File: src/rtl/alu_pkg.sv
// alu_pkg: shared opcode encodings, legality/range limits and sequencer FSM
// state encodings for the SixteenBit_ALU front-end.
package alu_pkg;

  localparam logic [5:0] OP_CLR  = 6'd0;
  localparam logic [5:0] OP_NOT  = 6'd1;
  localparam logic [5:0] OP_SHR  = 6'd2;
  localparam logic [5:0] OP_SHL  = 6'd3;
  localparam logic [5:0] OP_FACT = 6'd4;
  localparam logic [5:0] OP_EXP  = 6'd5;
  localparam logic [5:0] OP_ADD  = 6'd6;
  localparam logic [5:0] OP_SUB  = 6'd7;
  localparam logic [5:0] OP_MULT = 6'd8;
  localparam logic [5:0] OP_DIV  = 6'd9;
  localparam logic [5:0] OP_AND  = 6'd10;
  localparam logic [5:0] OP_OR   = 6'd11;
  localparam logic [5:0] OP_XOR  = 6'd12;

  localparam logic [5:0] MAX_OP = OP_XOR;

  // Largest operands whose factorial / e^x fit the 32-bit ALU result.
  localparam logic [15:0] FACT_MAX = 16'd12;
  localparam logic [15:0] EXP_MAX  = 16'd22;

  typedef enum logic [1:0] {
    S_IDLE = 2'd0,
    S_WAIT = 2'd1,
    S_RESP = 2'd2
  } state_t;

endpackage

File: src/rtl/alu_op_errchk.sv
// alu_op_errchk: combinational op classifier.
//  op      in  6   opcode
//  a, b    in  16  operands as they will be issued to the ALU
//  err     out 1   response error flag for this op
//  is_long out 1   op needs the long settle time
//  legal   out 1   op is issued to the ALU (else alu_sel forced to clear)
// With ALU_SEQ_DIV0_TRAP_EN defined, divide-by-zero is not issued and is
// handled like an illegal opcode.
module alu_op_errchk
  import alu_pkg::*;
(
  input  logic [5:0]  op,
  input  logic [15:0] a,
  input  logic [15:0] b,
  output logic        err,
  output logic        is_long,
  output logic        legal
);

  logic [16:0] sum;
  logic        div0;

  always_comb begin
    sum  = {1'b0, a} + {1'b0, b};
    div0 = (op == OP_DIV) && (b == 16'd0);
`ifdef ALU_SEQ_DIV0_TRAP_EN
    legal = (op <= MAX_OP) && !div0;
`else
    legal = (op <= MAX_OP);
`endif
    err = 1'b0;
    case (op)
      OP_ADD:  err = sum[16];
      OP_SUB:  err = (a < b);
      OP_DIV:  err = div0;
      OP_FACT: err = (a > FACT_MAX);
      OP_EXP:  err = (a > EXP_MAX);
      default: err = 1'b0;
    endcase
    if (!legal) err = 1'b1;
    is_long = legal && ((op == OP_FACT) || (op == OP_EXP) ||
                        (op == OP_MULT) || (op == OP_DIV));
  end

endmodule

File: src/rtl/alu_op_sequencer.sv
// alu_op_sequencer: command front-end and accumulator around SixteenBit_ALU.
// Accepts one op per cmd handshake, drives the ALU inputs, waits the op's
// settle time, captures alu_out into acc and returns it on the rsp handshake.
//  clk, reset            clock; synchronous active-low reset
//  cmd_valid/cmd_ready   command handshake (ready only in IDLE)
//  cmd_op/a/b/use_acc    command; use_acc takes A from acc[15:0]
//  alu_a/alu_b/alu_sel   registered ALU inputs, stable during WAIT
//  alu_out               ALU result
//  rsp_valid/rsp_ready   response handshake
//  rsp_data/rsp_err      captured result and error flag
//  acc, busy             accumulator; state != IDLE
// Build option ALU_SEQ_DIV0_TRAP_EN: divide-by-zero is trapped (not issued).
module alu_op_sequencer
  import alu_pkg::*;
#(
  parameter int SHORT_WAIT = 1,
  parameter int LONG_WAIT  = 4
) (
  input  logic        clk,
  input  logic        reset,
  input  logic        cmd_valid,
  output logic        cmd_ready,
  input  logic [5:0]  cmd_op,
  input  logic [15:0] cmd_a,
  input  logic [15:0] cmd_b,
  input  logic        cmd_use_acc,
  output logic [15:0] alu_a,
  output logic [15:0] alu_b,
  output logic [5:0]  alu_sel,
  input  logic [31:0] alu_out,
  output logic        rsp_valid,
  input  logic        rsp_ready,
  output logic [31:0] rsp_data,
  output logic        rsp_err,
  output logic [31:0] acc,
  output logic        busy
);

  localparam int WMAX = (SHORT_WAIT > LONG_WAIT) ? SHORT_WAIT : LONG_WAIT;
  localparam int CW   = $clog2(WMAX + 1);

  state_t        state, state_n;
  logic [CW-1:0] cnt;
  logic          legal_q;
  logic          accept, capture;
  logic [15:0]   a_sel;
  logic          chk_err, chk_long, chk_legal;

  assign a_sel = cmd_use_acc ? acc[15:0] : cmd_a;

  alu_op_errchk u_errchk (
    .op      (cmd_op),
    .a       (a_sel),
    .b       (cmd_b),
    .err     (chk_err),
    .is_long (chk_long),
    .legal   (chk_legal)
  );

  always_comb begin
    state_n   = state;
    cmd_ready = (state == S_IDLE);
    accept    = 1'b0;
    capture   = 1'b0;
    busy      = (state != S_IDLE);
    case (state)
      S_IDLE: if (cmd_valid) begin
        accept  = 1'b1;
        state_n = S_WAIT;
      end
      S_WAIT: if (cnt == CW'(1)) begin
        capture = 1'b1;
        state_n = S_RESP;
      end
      S_RESP: if (rsp_ready) state_n = S_IDLE;
      default: state_n = S_IDLE;
    endcase
  end

  always_ff @(posedge clk) begin
    if (!reset) begin
      state     <= S_IDLE;
      cnt       <= '0;
      acc       <= '0;
      alu_a     <= '0;
      alu_b     <= '0;
      alu_sel   <= '0;
      legal_q   <= 1'b0;
      rsp_valid <= 1'b0;
      rsp_data  <= '0;
      rsp_err   <= 1'b0;
    end else begin
      state <= state_n;
      if (accept) begin
        alu_a   <= a_sel;
        alu_b   <= cmd_b;
        alu_sel <= chk_legal ? cmd_op : OP_CLR;
        legal_q <= chk_legal;
        rsp_err <= chk_err;
        cnt     <= chk_long ? CW'(LONG_WAIT) : CW'(SHORT_WAIT);
      end
      if (state == S_WAIT) cnt <= cnt - CW'(1);
      if (capture) begin
        rsp_valid <= 1'b1;
        // Ops never issued to the ALU leave acc alone and report zero.
        if (legal_q) begin
          acc      <= alu_out;
          rsp_data <= alu_out;
        end else begin
          rsp_data <= '0;
        end
      end
      if (state == S_RESP && rsp_ready) rsp_valid <= 1'b0;
    end
  end

endmodule

File: config.mk
export PLATFORM = asap7
export DESIGN_NAME = alu_op_sequencer
export DESIGN_NICKNAME = d
export VERILOG_FILES = /design/src/rtl/alu_pkg.sv /design/src/rtl/alu_op_errchk.sv /design/src/rtl/alu_op_sequencer.sv
export SDC_FILE = /design/constraint.sdc
export NUM_CORES = 1
export LEC_CHECK = 0
export BUFFER_PORTS_ARGS = -buffer_cell BUFx2_ASAP7_75t_R
export CAP_MARGIN = 20
export CORE_AREA = 1.5 1.5 14.3 14.5
export CORNER = TC
export CTS_CLUSTER_DIAMETER = 30
export DETAILED_ROUTE_END_ITERATION = 12
export DIE_AREA = 0 0 15.8 16
export PLACE_DENSITY_LB_ADDON = 0.08
export SYNTH_ARGS = -nofsm -noshare
export SYNTH_HDL_FRONTEND = slang
export SYNTH_SLANG_ARGS = --single-unit
File: constraint.sdc
# times in ps, capacitances in fF
create_clock -name clk -period 480 [get_ports clk]
set_input_delay 24 -clock clk [delete_from_list [all_inputs] [get_ports clk]]
set_output_delay 24 -clock clk [all_outputs]
set_load 2 [all_outputs]
## Word-level counts from Yosys, hierarchy flattened

Cells that the tools add are included.

- Add/sub/neg operators: 2
- Eq/ne operators: 12
- $lt $le $gt $ge: 4
- Bitwise operators: 1
- Reduce and logical (&&, ||, !) cells: 13
- Muxes and demuxes: 16

Operator list:

| kind | count |
|---|---|
| 2-to-1 mux 32 bit | 1 |
| == test 6 x 3 -> 1 bit (second input constant) | 4 |
| adder 16 x 16 -> 17 bit | 1 |
| > comparator 16 x 4 -> 1 bit (second input constant) | 1 |
| > comparator 16 x 5 -> 1 bit (second input constant) | 1 |
| logical NOT 16 bit | 1 |
| < comparator 16 bit | 1 |
| 2-to-1 mux 16 bit | 1 |
| == test 6 x 4 -> 1 bit (second input constant) | 2 |
| 2-to-1 mux 3 bit | 3 |
| less-or-equal comparator 6 x 4 -> 1 bit (second input constant) | 1 |
| 2-to-1 mux 2 bit | 3 |
| 2-to-1 mux 6 bit | 1 |
| != test 2 bit (second input constant) | 3 |
| one-hot mux 2 bit (3 select lines) | 1 |
| 2-to-1 mux 1 bit | 5 |
| one-hot mux 1 bit (5 select lines) | 1 |
| nonzero test 2 bit | 2 |
| == test 3 x 1 -> 1 bit (second input constant) | 1 |
| logical AND 1 bit | 3 |
| logical OR 1 bit | 3 |
| AND reduction 3 bit | 1 |
| subtractor 3 x 1 -> 3 bit (second input constant) | 1 |
| == test 2 x 1 -> 1 bit (second input constant) | 1 |
| other kinds (5) | 5 |

- Input port bits: 75
- Logic and storage cells: 58
- Output and inout bits: 106
- Flip-flop bits (word level): 110

## Longest topological paths before layout

Gate-level depths: netlist of the first run.

- Word-level depth: 8
- Mapped depth: 10
- Depth with buffers taken out: 9

## Hierarchy

A second synthesis of the first run with hierarchy kept.

- Cells, all modules: 659
- Area, all modules: 81.604 um2

By module, submodules not included:

| module | area each (um2) | sequential area each (um2) | times used | cells an instance |
|---|---|---|---|---|
| alu_op_sequencer | 69.284 | 32.076 | 1 | 543 |
| alu_op_errchk | 12.320 | 0.000 | 1 | 116 |

## Worst setup path after synthesis of the first run

OpenSTA, ideal clock, no wires.

- Path type: register to register
- Start: register acc[7]
- End: register rsp_err
- Cell stages (with the launch flop): 10
- Setup slack: 195.3 ps
- Data arrival time: 278.0 ps
- Required time: 473.2 ps
- Setup time: 6.8 ps
- Cell sequence: DFFHQNx1 > INVx2 > AND2x2 > AO21x1 > OR5x1 > OR4x1 > AO21x1 > AO31x2 > AOI22x1 > OAI21x1

- Cells in the longest elaborated chain, start to end: 4

RTL lines:

| what | RTL line | RTL |
|---|---|---|
| from (decl) | alu_op_sequencer.sv:35 | `output logic [31:0] acc,` |
| from (signal assigned) | alu_op_sequencer.sv:107 | `acc <= alu_out;` |
| 2-to-1 mux 16 bit (*) | alu_op_sequencer.sv:49 | `assign a_sel = cmd_use_acc ? acc[15:0] : cmd_a;` |
| adder 16 x 16 -> 17 bit (tied with other cells) | alu_op_errchk.sv:24 | `sum = {1'b0, a} + {1'b0, b};` |
| one-hot mux 1 bit (5 select lines) (*) | alu_op_errchk.sv:32 | `case (op)` |
| 2-to-1 mux 1 bit (*) | alu_op_errchk.sv:40 | `if (!legal) err = 1'b1;` |
| to (signal assigned) | alu_op_sequencer.sv:99 | `rsp_err <= chk_err;` |
| to (decl) | alu_op_sequencer.sv:34 | `output logic rsp_err,` |

Mark *: on every way between the ends. The rest lies on a longest branch, timed or not.
A chain may end at the register's enable or synchronous reset.

## Final worst setup path of the first run

- Start: register cnt[1]
- End: register acc[10]

- Cells in the longest elaborated chain, start to end: 4

RTL lines:

| what | RTL line | RTL |
|---|---|---|
| from (decl) | alu_op_sequencer.sv:43 | `logic [CW-1:0] cnt;` |
| from (signal assigned) | alu_op_sequencer.sv:100 | `cnt <= chk_long ? CW'(LONG_WAIT) : CW'(SHORT_WAIT);` |
| from (signal assigned) | alu_op_sequencer.sv:102 | `if (state == S_WAIT) cnt <= cnt - CW'(1);` |
| == test 3 x 1 -> 1 bit | alu_op_sequencer.sv:71 | `S_WAIT: if (cnt == CW'(1)) begin` |
| 2-to-1 mux 1 bit | alu_op_sequencer.sv:71 |  |
| 2-to-1 mux 1 bit | alu_op_sequencer.sv:66 | `case (state)` |
| AND reduction 2 bit (no source line) | -- |  |

No other way between the ends.

==> summary.txt, run 1 <==
Status: completed
Global-route wire length before repair: 3.06 mm
Largest net degree at the start of global routing: 72
Seq/Total Area, Yosys: 39.2%
Detail Placement HPWL: 1.49 mm
Clock tree buffer depth: 2
M4 wire length: 215 um
Routed WL: 2.00 mm
Max Fclk: 3170 MHz
IO buf count: 178
Synth-to-layout area growth: 27.1%
Part of the power in registers: 49.4%
Initial Util: 49.7%
Num CTS Buffers: 9
Leading area contributor after synthesis: DFFHQNx1
Ports: 181
Combinational power share: 21.2%
Yosys cell types: 35
Reg clk slew, reported paths: 36 ps
Crit path kind: reg2reg
ANT nets after route: 0
Nature of the critical path startpoint: flip-flop
Peak supply drop: 2150 uV
RSZ-0062 raised after global routing: no
TritonRoute pass-1 iters: 4
Setup Fix Bufs, Post-CTS: 0
Via count: 6525
WL M3: 907 um
Power Density: 5610 mW/mm^2
Area of the multi-input gates: 39.8 um^2
Pins Over Slew Limit: 0
Fraction of layout cells with a size suffix above 1: 56.6%
Total Die Area: 253 um^2
Avg Vias per Cell: 6.48
Tightest Pin Transition: 227 ps
Switching Power: 0.000166 W
Final worst setup slack: 164 ps
Clock share of power: 29.4%
Critical path data arrival time: 372 ps
Clk sink count: 108
Die Wd: 15.8 um
Gr usage total: 9.33%
Primary FF master, synth: DFFHQNx1
Leakage: 101 nW
Routed length on M2: 747 um
Final Wtd Congestion: 0.569
Sequential Area: 31.5 um^2
Vias in the first global route: 6146
Setup WS pre-CTS: 144 ps
Highest routed layer: M5
Fin Clk Skew: 6.58 ps
Post-layout nets: 983
Relative slew slack: 29.1%
Synth Cell Area: 80.4 um^2
Worst Path Required: 536 ps
Final worst path period need: 316 ps
Worst-Skew Late Latency: 70 ps
H-tree depth: 3
Drt drc: 0
Antenna cells: 0
Share of the synthesized area in the top cell type: 39.2%
CTS tree: done
FF+latch count, synth: 108
Hold WC Path Type: in2reg
1st-iter DRT viols: 92
Die H: 16 um
Fin Setup TNS: 0 ps
Final Hold Viols: 0
Core footprint: 162 um^2
Filler cells: 879
Post-cts sizing count: 0
Maximum Capacitance Violations: 0
Mapped Cells: 668
CP endpoint kind: flip-flop
WL/cell: 1.99 um
Crit path max fanout: 62
Final Cycle Share: 65.8%
Synth top area cells: DFFHQNx1, OA211x2, INVx1, OR2x2, AND2x2
Total gr overflow: 0
Row count: 47
Avg Cell Area, Syn: 0.120 um^2
Switching share of power: 29.0%
YS warnings: 1
Internal power: 0.000407 W
Ys async rst share: 0%
Root buf cell: BUFx4
Final setup fails: 0
[layer usage]
metal	GRT usage, %	up-vias
M7	0	-
M6	0	0
M5	4.24	0
M4	3.57	120
M3	17.9	441
M2	20.0	3330
M1	-	2634
[what timing repair did]
action,CTS,global route
hold buffers,76,8
hold endpoints to repair,80,8
endpoints found under the setup margin,0,0
[state kept, by name (all words and copies together) (netlist names)]
name and flops:
acc 32, rsp_data 32, alu_a 16, alu_b 16
alu_sel 4, cnt 3, state 2, legal_q 1
rsp_err 1, rsp_valid 1
[cell type report]
class / count / share of cell area (%)
clock buffers: 10 / 1.33
clock inverters: 6 / 1.48
inverters: 129 / 5.62
multi-input cells: 392 / 38.9
flip-flops and latches: 108 / 30.8
well taps: 94 / 2.68
tie cells: 2 / 0.0856
repair buffers: 266 / 19.0
[placed cells by master, fill, tap and decap left out, types with 2 or more instances in the layout]
master          n
OR4x1           5
AND2x4          2
MAJx2          14
AO31x2          2
OR3x1          12
OAI21x1         5
OA21x2          8
AOI21x1         4
CKINVDCx6p67    2
DFFHQNx1      108
AND4x1          5
NOR2x1         37
TIELOx1         2
AO21x1         51
XOR2x2          3
INVx2           2
AND3x1         10
BUFx2         262
AO22x1          5
INVx1         126
BUFx3           4
BUFx4           9
OA211x2        73
NAND2x1        16
XNOR2x2         9
AND2x2         57
OR2x2          60
AOI22x1         2
OR5x1           5
[per-stage QoR]
step	instance area (um^2)	hold WS [ps]	util (%)	cells	total power, W
floorplan	80.4	43.4	-	669	0.000376
global placement	93.2	60.9	57.6	907	0.000405
detailed placement	93.2	61.2	57.6	907	0.000406
CTS	102	0.111	62.8	999	0.000574
global route	102	0.201	63.2	1007	0.000589
finish	102	3.95	63.2	1007	0.000573
[cells in the mapped netlist, types with 2 or more instances]
cell	number
INVx1	126
DFFHQNx1	108
OA211x2	73
OR2x2	60
AND2x2	57
AO21x1	51
NOR2x1	37
BUFx2	35
NAND2x1	16
MAJx2	14
OR3x1	12
AND3x1	10
XNOR2x2	9
OA21x2	8
AND4x1	5
AO22x1	5
OAI21x1	5
OR4x1	5
OR5x1	5
AOI21x1	4
BUFx12f	3
XOR2x2	3
AND2x4	2
AO31x2	2
AOI22x1	2
INVx2	2
[kinds of logic (layout without fill, tap and decap cells)]
family                   count (synthesis)  count (layout)  share of synthesized area, %
other                                    1               2                        0.0544
AO/OA/AOI/OAI                          154             154                          21.0
flip-flops                             108             108                          39.2
buffers and inverters                  167             411                          11.3
XOR/XNOR                                12              12                          2.39
AND/OR/NAND/NOR                        212             212                          23.8
adder cells (fa/ha/maj)                 14              14                          2.29
[worst paths after layout]
path                     from            to  slack (ps)  cells past startpoint
setup / recovery       cnt[1]       acc[10]         164                      7
hold / removal    alu_out[12]  rsp_data[12]           4                      4
setup reg to reg       cnt[1]       acc[10]         164                      7
hold reg to reg      alu_a[4]      alu_a[4]          75                      2
[power by group through the flow]
stage | Sequential [W] | Clock (W) | Combinational [W]
final | 0.000283 | 0.000168 | 0.000122
after global routing | 0.000284 | 0.000178 | 0.000128
after CTS | 0.000284 | 0.000170 | 0.000121
after detailed placement | 0.000296 | 0 | 0.000110
after global placement | 0.000296 | 0 | 0.000110
after floorplan | 0.000295 | 0 | 0.0000814
[critical path, stage by stage, from the launching register on]
cell	delay [ps]
DFFHQNx1	56
INVx1	16
OR3x1	37
NOR2x1	15
AND3x1	26
BUFx3	66
OR2x2	43
OA211x2	27
No activity file was read; power rests on OpenSTA's default activity.
==> inputs of run 2 (changes only) <==
--- a/config.mk
+++ b/config.mk
@@ -5,13 +5,14 @@
 export SDC_FILE = /design/constraint.sdc
 export NUM_CORES = 1
 export LEC_CHECK = 0
+export ABC_AREA = 1
 export BUFFER_PORTS_ARGS = -buffer_cell BUFx2_ASAP7_75t_R
 export CAP_MARGIN = 20
-export CORE_AREA = 1.5 1.5 14.3 14.5
+export CORE_AREA = 1.5 1.5 14.9 15.1
 export CORNER = TC
 export CTS_CLUSTER_DIAMETER = 30
 export DETAILED_ROUTE_END_ITERATION = 12
-export DIE_AREA = 0 0 15.8 16
+export DIE_AREA = 0 0 16.4 16.6
 export PLACE_DENSITY_LB_ADDON = 0.08
 export SYNTH_ARGS = -nofsm -noshare
 export SYNTH_HDL_FRONTEND = slang
==> constraint.sdc (replaced) <==
# times in ps, capacitances in fF
create_clock -name clk -period 290 [get_ports clk]
set_input_delay 14.5 -clock clk [delete_from_list [all_inputs] [get_ports clk]]
set_output_delay 14.5 -clock clk [all_outputs]
set_load 2 [all_outputs]
==> run 2 against run 1 <==
Compared with the run above: cell count rose by 11%; core utilization rose by 0.23 points; sequential cell count did not move; critical endpoint is now alu_b[0]; hold slack got worse by 1.1 ps; synthesized cell count rose by 9.1%; combinational power rose by 120%; setup slack got worse by 150 ps; power rose by 82%; routed wire length rose by 6.8%; via count rose by 7.9%; design area rose by 9.5%; clock power rose by 85%.
==> summary.txt, run 2 <==
Final Cycle Share: 93.6% (was 65.8%)
Design area: 112 um^2 (was 102 um^2)
Global-route wire length before repair: 3.37 mm (was 3.06 mm)
Hold_ws: 2.89 ps (was 3.95 ps)
R2R cell count: 6 (was 7)
Post-synthesis adder-cell area fraction: 1.22% (was 2.29%)
Clock tree buffer depth: 2 (unchanged)
Final Hold Viols: 0 (unchanged)
Hold Startpoint: cmd_a[6] (was alu_out[12])
Reg2reg end: alu_b[0] (was acc[10])
Die H: 16.6 um (was 16 um)
Simple-Gate Fraction of Synth Area: 18.6% (was 23.8%)
Avg Vias per Cell: 6.31 (was 6.48)
FF+latch count, synth: 108 (unchanged)
Final setup fails: 0 (unchanged)
Initial Util: 48.9% (was 49.7%)
Synth top area cells: DFFHQNx1, AOI21x1, OA21x2, INVx1, AO21x1 (was DFFHQNx1, OA211x2, INVx1, OR2x2, AND2x2)
Root buf cell: BUFx4 (unchanged)
RSZ-0062 raised after global routing: no (unchanged)
Setup Fix Bufs, Post-CTS: 0 (unchanged)
Placed cell areas: 101 um^2 (was 93.2 um^2)
Share of the synthesized area in the top cell type: 36.5% (was 39.2%)
Top cells by count, synth: INVx1, DFFHQNx1, AOI21x1 (was INVx1, DFFHQNx1, OA211x2)
Core footprint: 176 um^2 (was 162 um^2)
Final worst path period need: 271 ps (was 316 ps)
R2r startpoint: state[0] (was cnt[1])
Most frequent cells in the layout: BUFx2, INVx1, DFFHQNx1 (unchanged)
Via count: 7043 (was 6525)
Internal power: 0.000738 W (was 0.000407 W)
Leading area contributor after synthesis: DFFHQNx1 (unchanged)
Primary FF master, synth: DFFHQNx1 (unchanged)
Fraction of layout cells with a size suffix above 1: 44.5% (was 56.6%)
Worst-Skew Late Latency: 68 ps (was 70 ps)
Post-layout nets: 1088 (was 983)
Filler cells: 949 (was 879)
Post-synthesis compound-gate area fraction: 29.9% (was 21.0%)
IO buf count: 178 (unchanged)
Die Wd: 16.4 um (was 15.8 um)
Drt drc: 0 (unchanged)
Largest net degree at the start of global routing: 43 (was 72)
Yosys cell types: 26 (was 35)
Relative slew slack: 61.6% (was 29.1%)
Fin Setup TNS: 0 ps (unchanged)
Combinational power share: 25.1% (was 21.2%)
Worst Hold Depth: 4 (unchanged)
Most frequent cell after synthesis: INVx1 (unchanged)
YS warnings: 1 (unchanged)
Leakage: 102 nW (was 101 nW)
Antenna cells: 0 (unchanged)
Maximum Capacitance Violations: 0 (unchanged)
Post-cts sizing count: 0 (unchanged)
Detail Placement HPWL: 1.63 mm (was 1.49 mm)
Critical path data arrival time: 329 ps (was 372 ps)
Ys async rst share: 0% (unchanged)
Commonest non-fill, non-tap cell in the layout: BUFx2 (unchanged)
1st-iter DRT viols: 130 (was 92)
Clk sink count: 108 (unchanged)
Power Density: 9340 mW/mm^2 (was 5610 mW/mm^2)
Clock share of power: 29.8% (was 29.4%)
Crit path kind: reg2reg (unchanged)
Ports: 181 (unchanged)
Top flop regs: acc x32, rsp_data x32 (unchanged)
Crit path max fanout: 27 (was 62)
Nature of the critical path startpoint: flip-flop (unchanged)
Final Wtd Congestion: 0.555 (was 0.569)
Total Die Area: 272 um^2 (was 253 um^2)
Part of the power in registers: 45.1% (was 49.4%)
CP endpoint kind: flip-flop (unchanged)
Avg Cell Area, Syn: 0.118 um^2 (was 0.120 um^2)
Total gr overflow: 0 (unchanged)
TritonRoute pass-1 iters: 4 (unchanged)
H-tree depth: 3 (unchanged)
Synth Cell Area: 86.3 um^2 (was 80.4 um^2)
Routed WL: 2.14 mm (was 2.00 mm)
Mapped Cells: 729 (was 668)
Max Fclk: 3690 MHz (was 3170 MHz)
Switching Power: 0.000307 W (was 0.000166 W)
WL/cell: 1.92 um (was 1.99 um)
Synth-to-layout area growth: 29.6% (was 27.1%)
Pins Over Slew Limit: 0 (unchanged)
Gr usage total: 9.52% (was 9.33%)
Switching share of power: 29.4% (was 29.0%)
Row count: 49 (was 47)
Hold WC Path Type: in2reg (unchanged)
Largest family of logic cells by synthesized area: compound AO/OA/AOI/OAI gates (was simple AND/OR/NAND/NOR gates)
Status: completed (unchanged)
Flop2flop setup slack: 19 ps (was 164 ps)
Seq/Total Area, Yosys: 36.5% (was 39.2%)
CTS tree: done (unchanged)
Vias in the first global route: 6904 (was 6146)
XOR/XNOR Fraction of Synth Area: 2.06% (was 2.39%)
Min-Delay Endpoint: alu_a[6] (was rsp_data[12])
Reg clk slew, reported paths: 32 ps (was 36 ps)
Peak supply drop: 3730 uV (was 2150 uV)
Fin Clk Skew: 4.91 ps (was 6.58 ps)
Num CTS Buffers: 9 (unchanged)
Worst Path Required: 347 ps (was 536 ps)
ANT nets after route: 0 (unchanged)
Tightest Pin Transition: 123 ps (was 227 ps)
-- run 2: changes by cell type after synthesis, sizes merged, moves of 12 or more --
cell,change
AOI21,+83
OA211,-69
OR2,-60
OA21,+57
NAND2,+42
AND2,-33
NOR2,+23
AO21,+17
INV,+12
-- run 2: through the flow --
stage                     utilization (%)  setup slack [ps]  cells  power (W)
after floorplan                         -              34.4    730   0.000669
after global placement               57.0              16.3    983   0.000727
after detailed placement             57.0              11.0    983   0.000729
after CTS                            63.2              24.9   1111    0.00105
after global routing                 63.4              10.9   1116    0.00108
final                                63.4              18.7   1116    0.00105
-- run 2: logic make-up after synthesis --
family | Yosys count
XOR/XNOR | 11
buffers and inverters | 184
other | 1
flip-flops | 108
adder cells (fa/ha/maj) | 8
AO/OA/AOI/OAI | 245
AND/OR/NAND/NOR | 172
-- run 2: worst max-delay path, cell delays in order (launching register included) --
cell      delay, ps
DFFHQNx1         71
AND3x1           30
INVx1            33
BUFx6f           37
BUFx3            37
OA21x2           26
BUFx2            17
-- run 2: how the worst max path moves through the flow --
stage                start           end  depth (start not counted)
6_report          state[0]      alu_b[0]                          6
5_1_grt           state[0]      alu_b[0]                          6
4_1_cts           state[0]      alu_b[0]                          6
3_5_place_dp   cmd_use_acc       rsp_err                         13
3_3_place_gp   cmd_use_acc       rsp_err                         13
2_1_floorplan       cnt[0]  rsp_data[31]                          7
-- run 2: layout make-up --
type	count	area, um^2	share of cell area, %
timing repair buffer	315	23.8	21.3
inverter	141	6.20	5.54
tap	98	2.86	2.55
clock inverter	3	0.554	0.495
sequential	108	31.5	28.2
clock buffer	13	2.11	1.89
tie	2	0.0875	0.0782
multi-input combinational	436	44.7	40.0
-- run 2: power groups by stage --
| stage | clock [W] | combinational (W) | sequential, W |
|---|---|---|---|
| floorplan | 0 | 0.000178 | 0.000491 |
| global placement | 0 | 0.000235 | 0.000491 |
| detailed placement | 0 | 0.000237 | 0.000492 |
| CTS | 0.000316 | 0.000263 | 0.000472 |
| global route | 0.000327 | 0.000276 | 0.000473 |
| finish | 0.000311 | 0.000263 | 0.000472 |
-- run 2: routing by layer --
layer  part of all wire [%]  GRT usage (%)  vias to the layer above  wire length (um)
M1                        -              -                     2865                 -
M2                       37           19.8                     3679               786
M3                       47           18.9                      377              1010
M4                       11           4.30                      122               232
M5                      5.1           3.44                        0               108
M6                        0              0                        0                 0
M7                        0              0                        -                 0
-- run 2: what timing repair did --
| item | 4_1_cts | 5_1_grt |
|---|---|---|
| endpoints found under the hold margin | 92 | 5 |
| hold buffers | 112 | 5 |
| setup endpoints to repair | 0 | 0 |
==> inputs of run 3 (changes only) <==
--- a/config.mk
+++ b/config.mk
@@ -8,11 +8,11 @@
 export ABC_AREA = 1
 export BUFFER_PORTS_ARGS = -buffer_cell BUFx2_ASAP7_75t_R
 export CAP_MARGIN = 20
-export CORE_AREA = 1.5 1.5 14.9 15.1
+export CORE_AREA = 1.5 1.5 14.8 15
 export CORNER = TC
 export CTS_CLUSTER_DIAMETER = 30
 export DETAILED_ROUTE_END_ITERATION = 12
-export DIE_AREA = 0 0 16.4 16.6
+export DIE_AREA = 0 0 16.3 16.5
 export PLACE_DENSITY_LB_ADDON = 0.08
 export SYNTH_ARGS = -nofsm -noshare
 export SYNTH_HDL_FRONTEND = slang
==> constraint.sdc (replaced) <==
# times in ps, capacitances in fF
create_clock -name clk -period 341 [get_ports clk]
set_input_delay 17.05 -clock clk [delete_from_list [all_inputs] [get_ports clk]]
set_output_delay 17.05 -clock clk [all_outputs]
set_load 2 [all_outputs]
==> run 3 against run 2 <==
Compared with the run above: routed wire length decreased by 3.6%; clock skew increased by 0.17 ps; sequential share of layout area increased by 0.60 points; sequential cell count unchanged; fmax decreased by 1.2%; first-iteration DRC count decreased by 45%; cell count decreased by 1.5%; clock power decreased by 36%.
==> summary.txt, run 3 (synthesized netlist as in run 2, its figures left out) <==
Root buf cell: BUFx4 (unchanged)
WL/cell: 1.88 um (was 1.92 um)
R2r startpoint: acc[15] (was state[0])
Area of the multi-input gates: 44.7 um^2 (unchanged)
Ports: 181 (unchanged)
Most frequent cells in the layout: BUFx2, INVx1, DFFHQNx1 (unchanged)
Peak supply drop: 3190 uV (was 3730 uV)
Avg Vias per Cell: 6.37 (was 6.31)
Synth-to-layout area growth: 26.9% (was 29.6%)
Commonest non-fill, non-tap cell in the layout: BUFx2 (unchanged)
GRT M4 Usage: 4.25% (was 4.30%)
Hold_ws: 3.01 ps (was 2.89 ps)
Maximum Capacitance Violations: 0 (unchanged)
Clock tree buffer depth: 2 (unchanged)
IO buf count: 178 (unchanged)
RSZ-0062 raised after global routing: no (unchanged)
Crit path max fanout: 4 (was 27)
Final Wtd Congestion: 0.544 (was 0.555)
M3 Track Usage GR: 18.5% (was 18.9%)
ANT nets after route: 0 (unchanged)
TritonRoute pass-1 iters: 4 (unchanged)
Num CTS Buffers: 9 (unchanged)
Reg clk slew, reported paths: 33 ps (was 32 ps)
Fin Clk Skew: 5.08 ps (was 4.91 ps)
Filler cells: 1006 (was 949)
Status: completed (unchanged)
Clk sink count: 108 (unchanged)
Top flop regs: acc x32, rsp_data x32 (unchanged)
Final worst path period need: 275 ps (was 271 ps)
Die H: 16.5 um (was 16.6 um)
Reg2reg end: rsp_err (was alu_b[0])
Fraction of layout cells with a size suffix above 1: 43.6% (was 44.5%)
Post-layout nets: 1071 (was 1088)
Hold WC Path Type: in2reg (unchanged)
Worst-Skew Late Latency: 68 ps (about the same)
Crit path kind: reg2reg (unchanged)
Flop2flop setup slack: 66 ps (was 19 ps)
Total gr overflow: 0 (unchanged)
Tightest Pin Transition: 145 ps (was 123 ps)
H-tree depth: 3 (unchanged)
CP endpoint kind: flip-flop (unchanged)
Final setup fails: 0 (unchanged)
Global-route wire length before repair: 3.22 mm (was 3.37 mm)
Post-cts sizing count: 0 (unchanged)
1st-iter DRT viols: 71 (was 130)
Final Cycle Share: 80.5% (was 93.6%)
Worst Path Required: 395 ps (was 347 ps)
Worst Hold Depth: 4 (unchanged)
Nature of the critical path startpoint: flip-flop (unchanged)
Power Density: 7470 mW/mm^2 (was 9340 mW/mm^2)
Vias in the first global route: 6713 (was 6904)
Initial Util: 49.1% (was 48.9%)
Setup Fix Bufs, Post-CTS: 0 (unchanged)
Max Fclk: 3640 MHz (was 3690 MHz)
Via count: 7001 (was 7043)
Relative slew slack: 54.7% (was 61.6%)
Placed cell areas: 99.6 um^2 (was 101 um^2)
Antenna cells: 0 (unchanged)
Detail Placement HPWL: 1.59 mm (was 1.63 mm)
Row count: 49 (unchanged)
Leakage: 98.6 nW (was 102 nW)
R2R cell count: 9 (was 6)
Design area: 110 um^2 (was 112 um^2)
Hold Startpoint: cmd_a[14] (was cmd_a[6])
Layer with the highest usage: M2 (unchanged)
Hold Buf Count CTS: 108 (was 112)
Min-Delay Endpoint: alu_a[14] (was alu_a[6])
Core footprint: 176 um^2 (about the same)
Critical path data arrival time: 329 ps (about the same)
Drt drc: 0 (unchanged)
Gr usage total: 9.23% (was 9.52%)
Final Hold Viols: 0 (unchanged)
Routed WL: 2.06 mm (was 2.14 mm)
M2 usage: 19.4% (was 19.8%)
Largest net degree at the start of global routing: 52 (was 43)
Total Die Area: 269 um^2 (was 272 um^2)
Pins Over Slew Limit: 0 (unchanged)
Sequential Area: 31.5 um^2 (unchanged)
Die Wd: 16.3 um (was 16.4 um)
CTS tree: done (unchanged)
Fin Setup TNS: 0 ps (unchanged)
[run 3: cell count changes in the layout (fill, tap and decap cells not counted), moves of 2 or more]
cell / before / now
BUFx3: 10 / 8
BUFx6f: 10 / 4
BUFx2: 295 / 288
BUFx24: 2 / 0
[run 3: final cells by class]
| class | count | share of cell area [%] |
|---|---|---|
| Inverter | 141 | 5.66 |
| Multi-Input combinational cell | 436 | 40.8 |
| Sequential cell | 108 | 28.8 |
| Tie cell | 2 | 0.0799 |
| Clock buffer | 11 | 0.972 |
| Clock inverter | 5 | 0.879 |
| Tap cell | 98 | 2.61 |
| Timing Repair Buffer | 298 | 20.2 |
[run 3: how the worst max path moves through the flow]
| stage | from | to | slack [ps] | cells past startpoint |
|---|---|---|---|---|
| 3_5_place_dp | cmd_use_acc | rsp_err | 46 | 11 |
| 2_1_floorplan | cnt[0] | rsp_data[31] | 85 | 7 |
| 6_report | acc[15] | rsp_err | 66 | 9 |
| 5_1_grt | acc[15] | rsp_err | 55 | 9 |
| 3_3_place_gp | cmd_use_acc | rsp_err | 49 | 11 |
| 4_1_cts | acc[15] | rsp_err | 68 | 9 |
[run 3: critical path, stage by stage, from the launching register on]
cell and delay [ps]:
DFFHQNx1 66, AND2x2 32, NOR2x1 24, XOR2x2 46, NOR2x2 17, AOI21x1 18, OAI21x1 15, AOI21x1 15
NOR2x1 14, AOI21x1 12
[run 3: power by group]
part / total, W / switching, W / internal [W] / leakage [nW]
clock network: 0.000200 / 0.000136 / 0.0000641 / 1.89
registers: 0.000401 / 0.00000652 / 0.000395 / 23.9
logic: 0.000217 / 0.000119 / 0.0000979 / 72.8
total: 0.000818 / 0.000261 / 0.000557 / 98.6
[run 3: through the flow]
stage	power [W]	setup slack, ps	cells	utilization (%)
detailed placement	0.000616	45.6	975	56.7
CTS	0.000821	67.8	1099	62.3
global placement	0.000614	49.4	975	56.7
floorplan	0.000569	85.4	730	-
finish	0.000818	66.4	1099	62.3
global route	0.000841	54.8	1099	62.3
[run 3: layer usage]
layer	part of all wire [%]	wire [um]
M7	0	0
M6	0	0
M5	5.6	116
M4	11	223
M3	46	948
M2	38	774
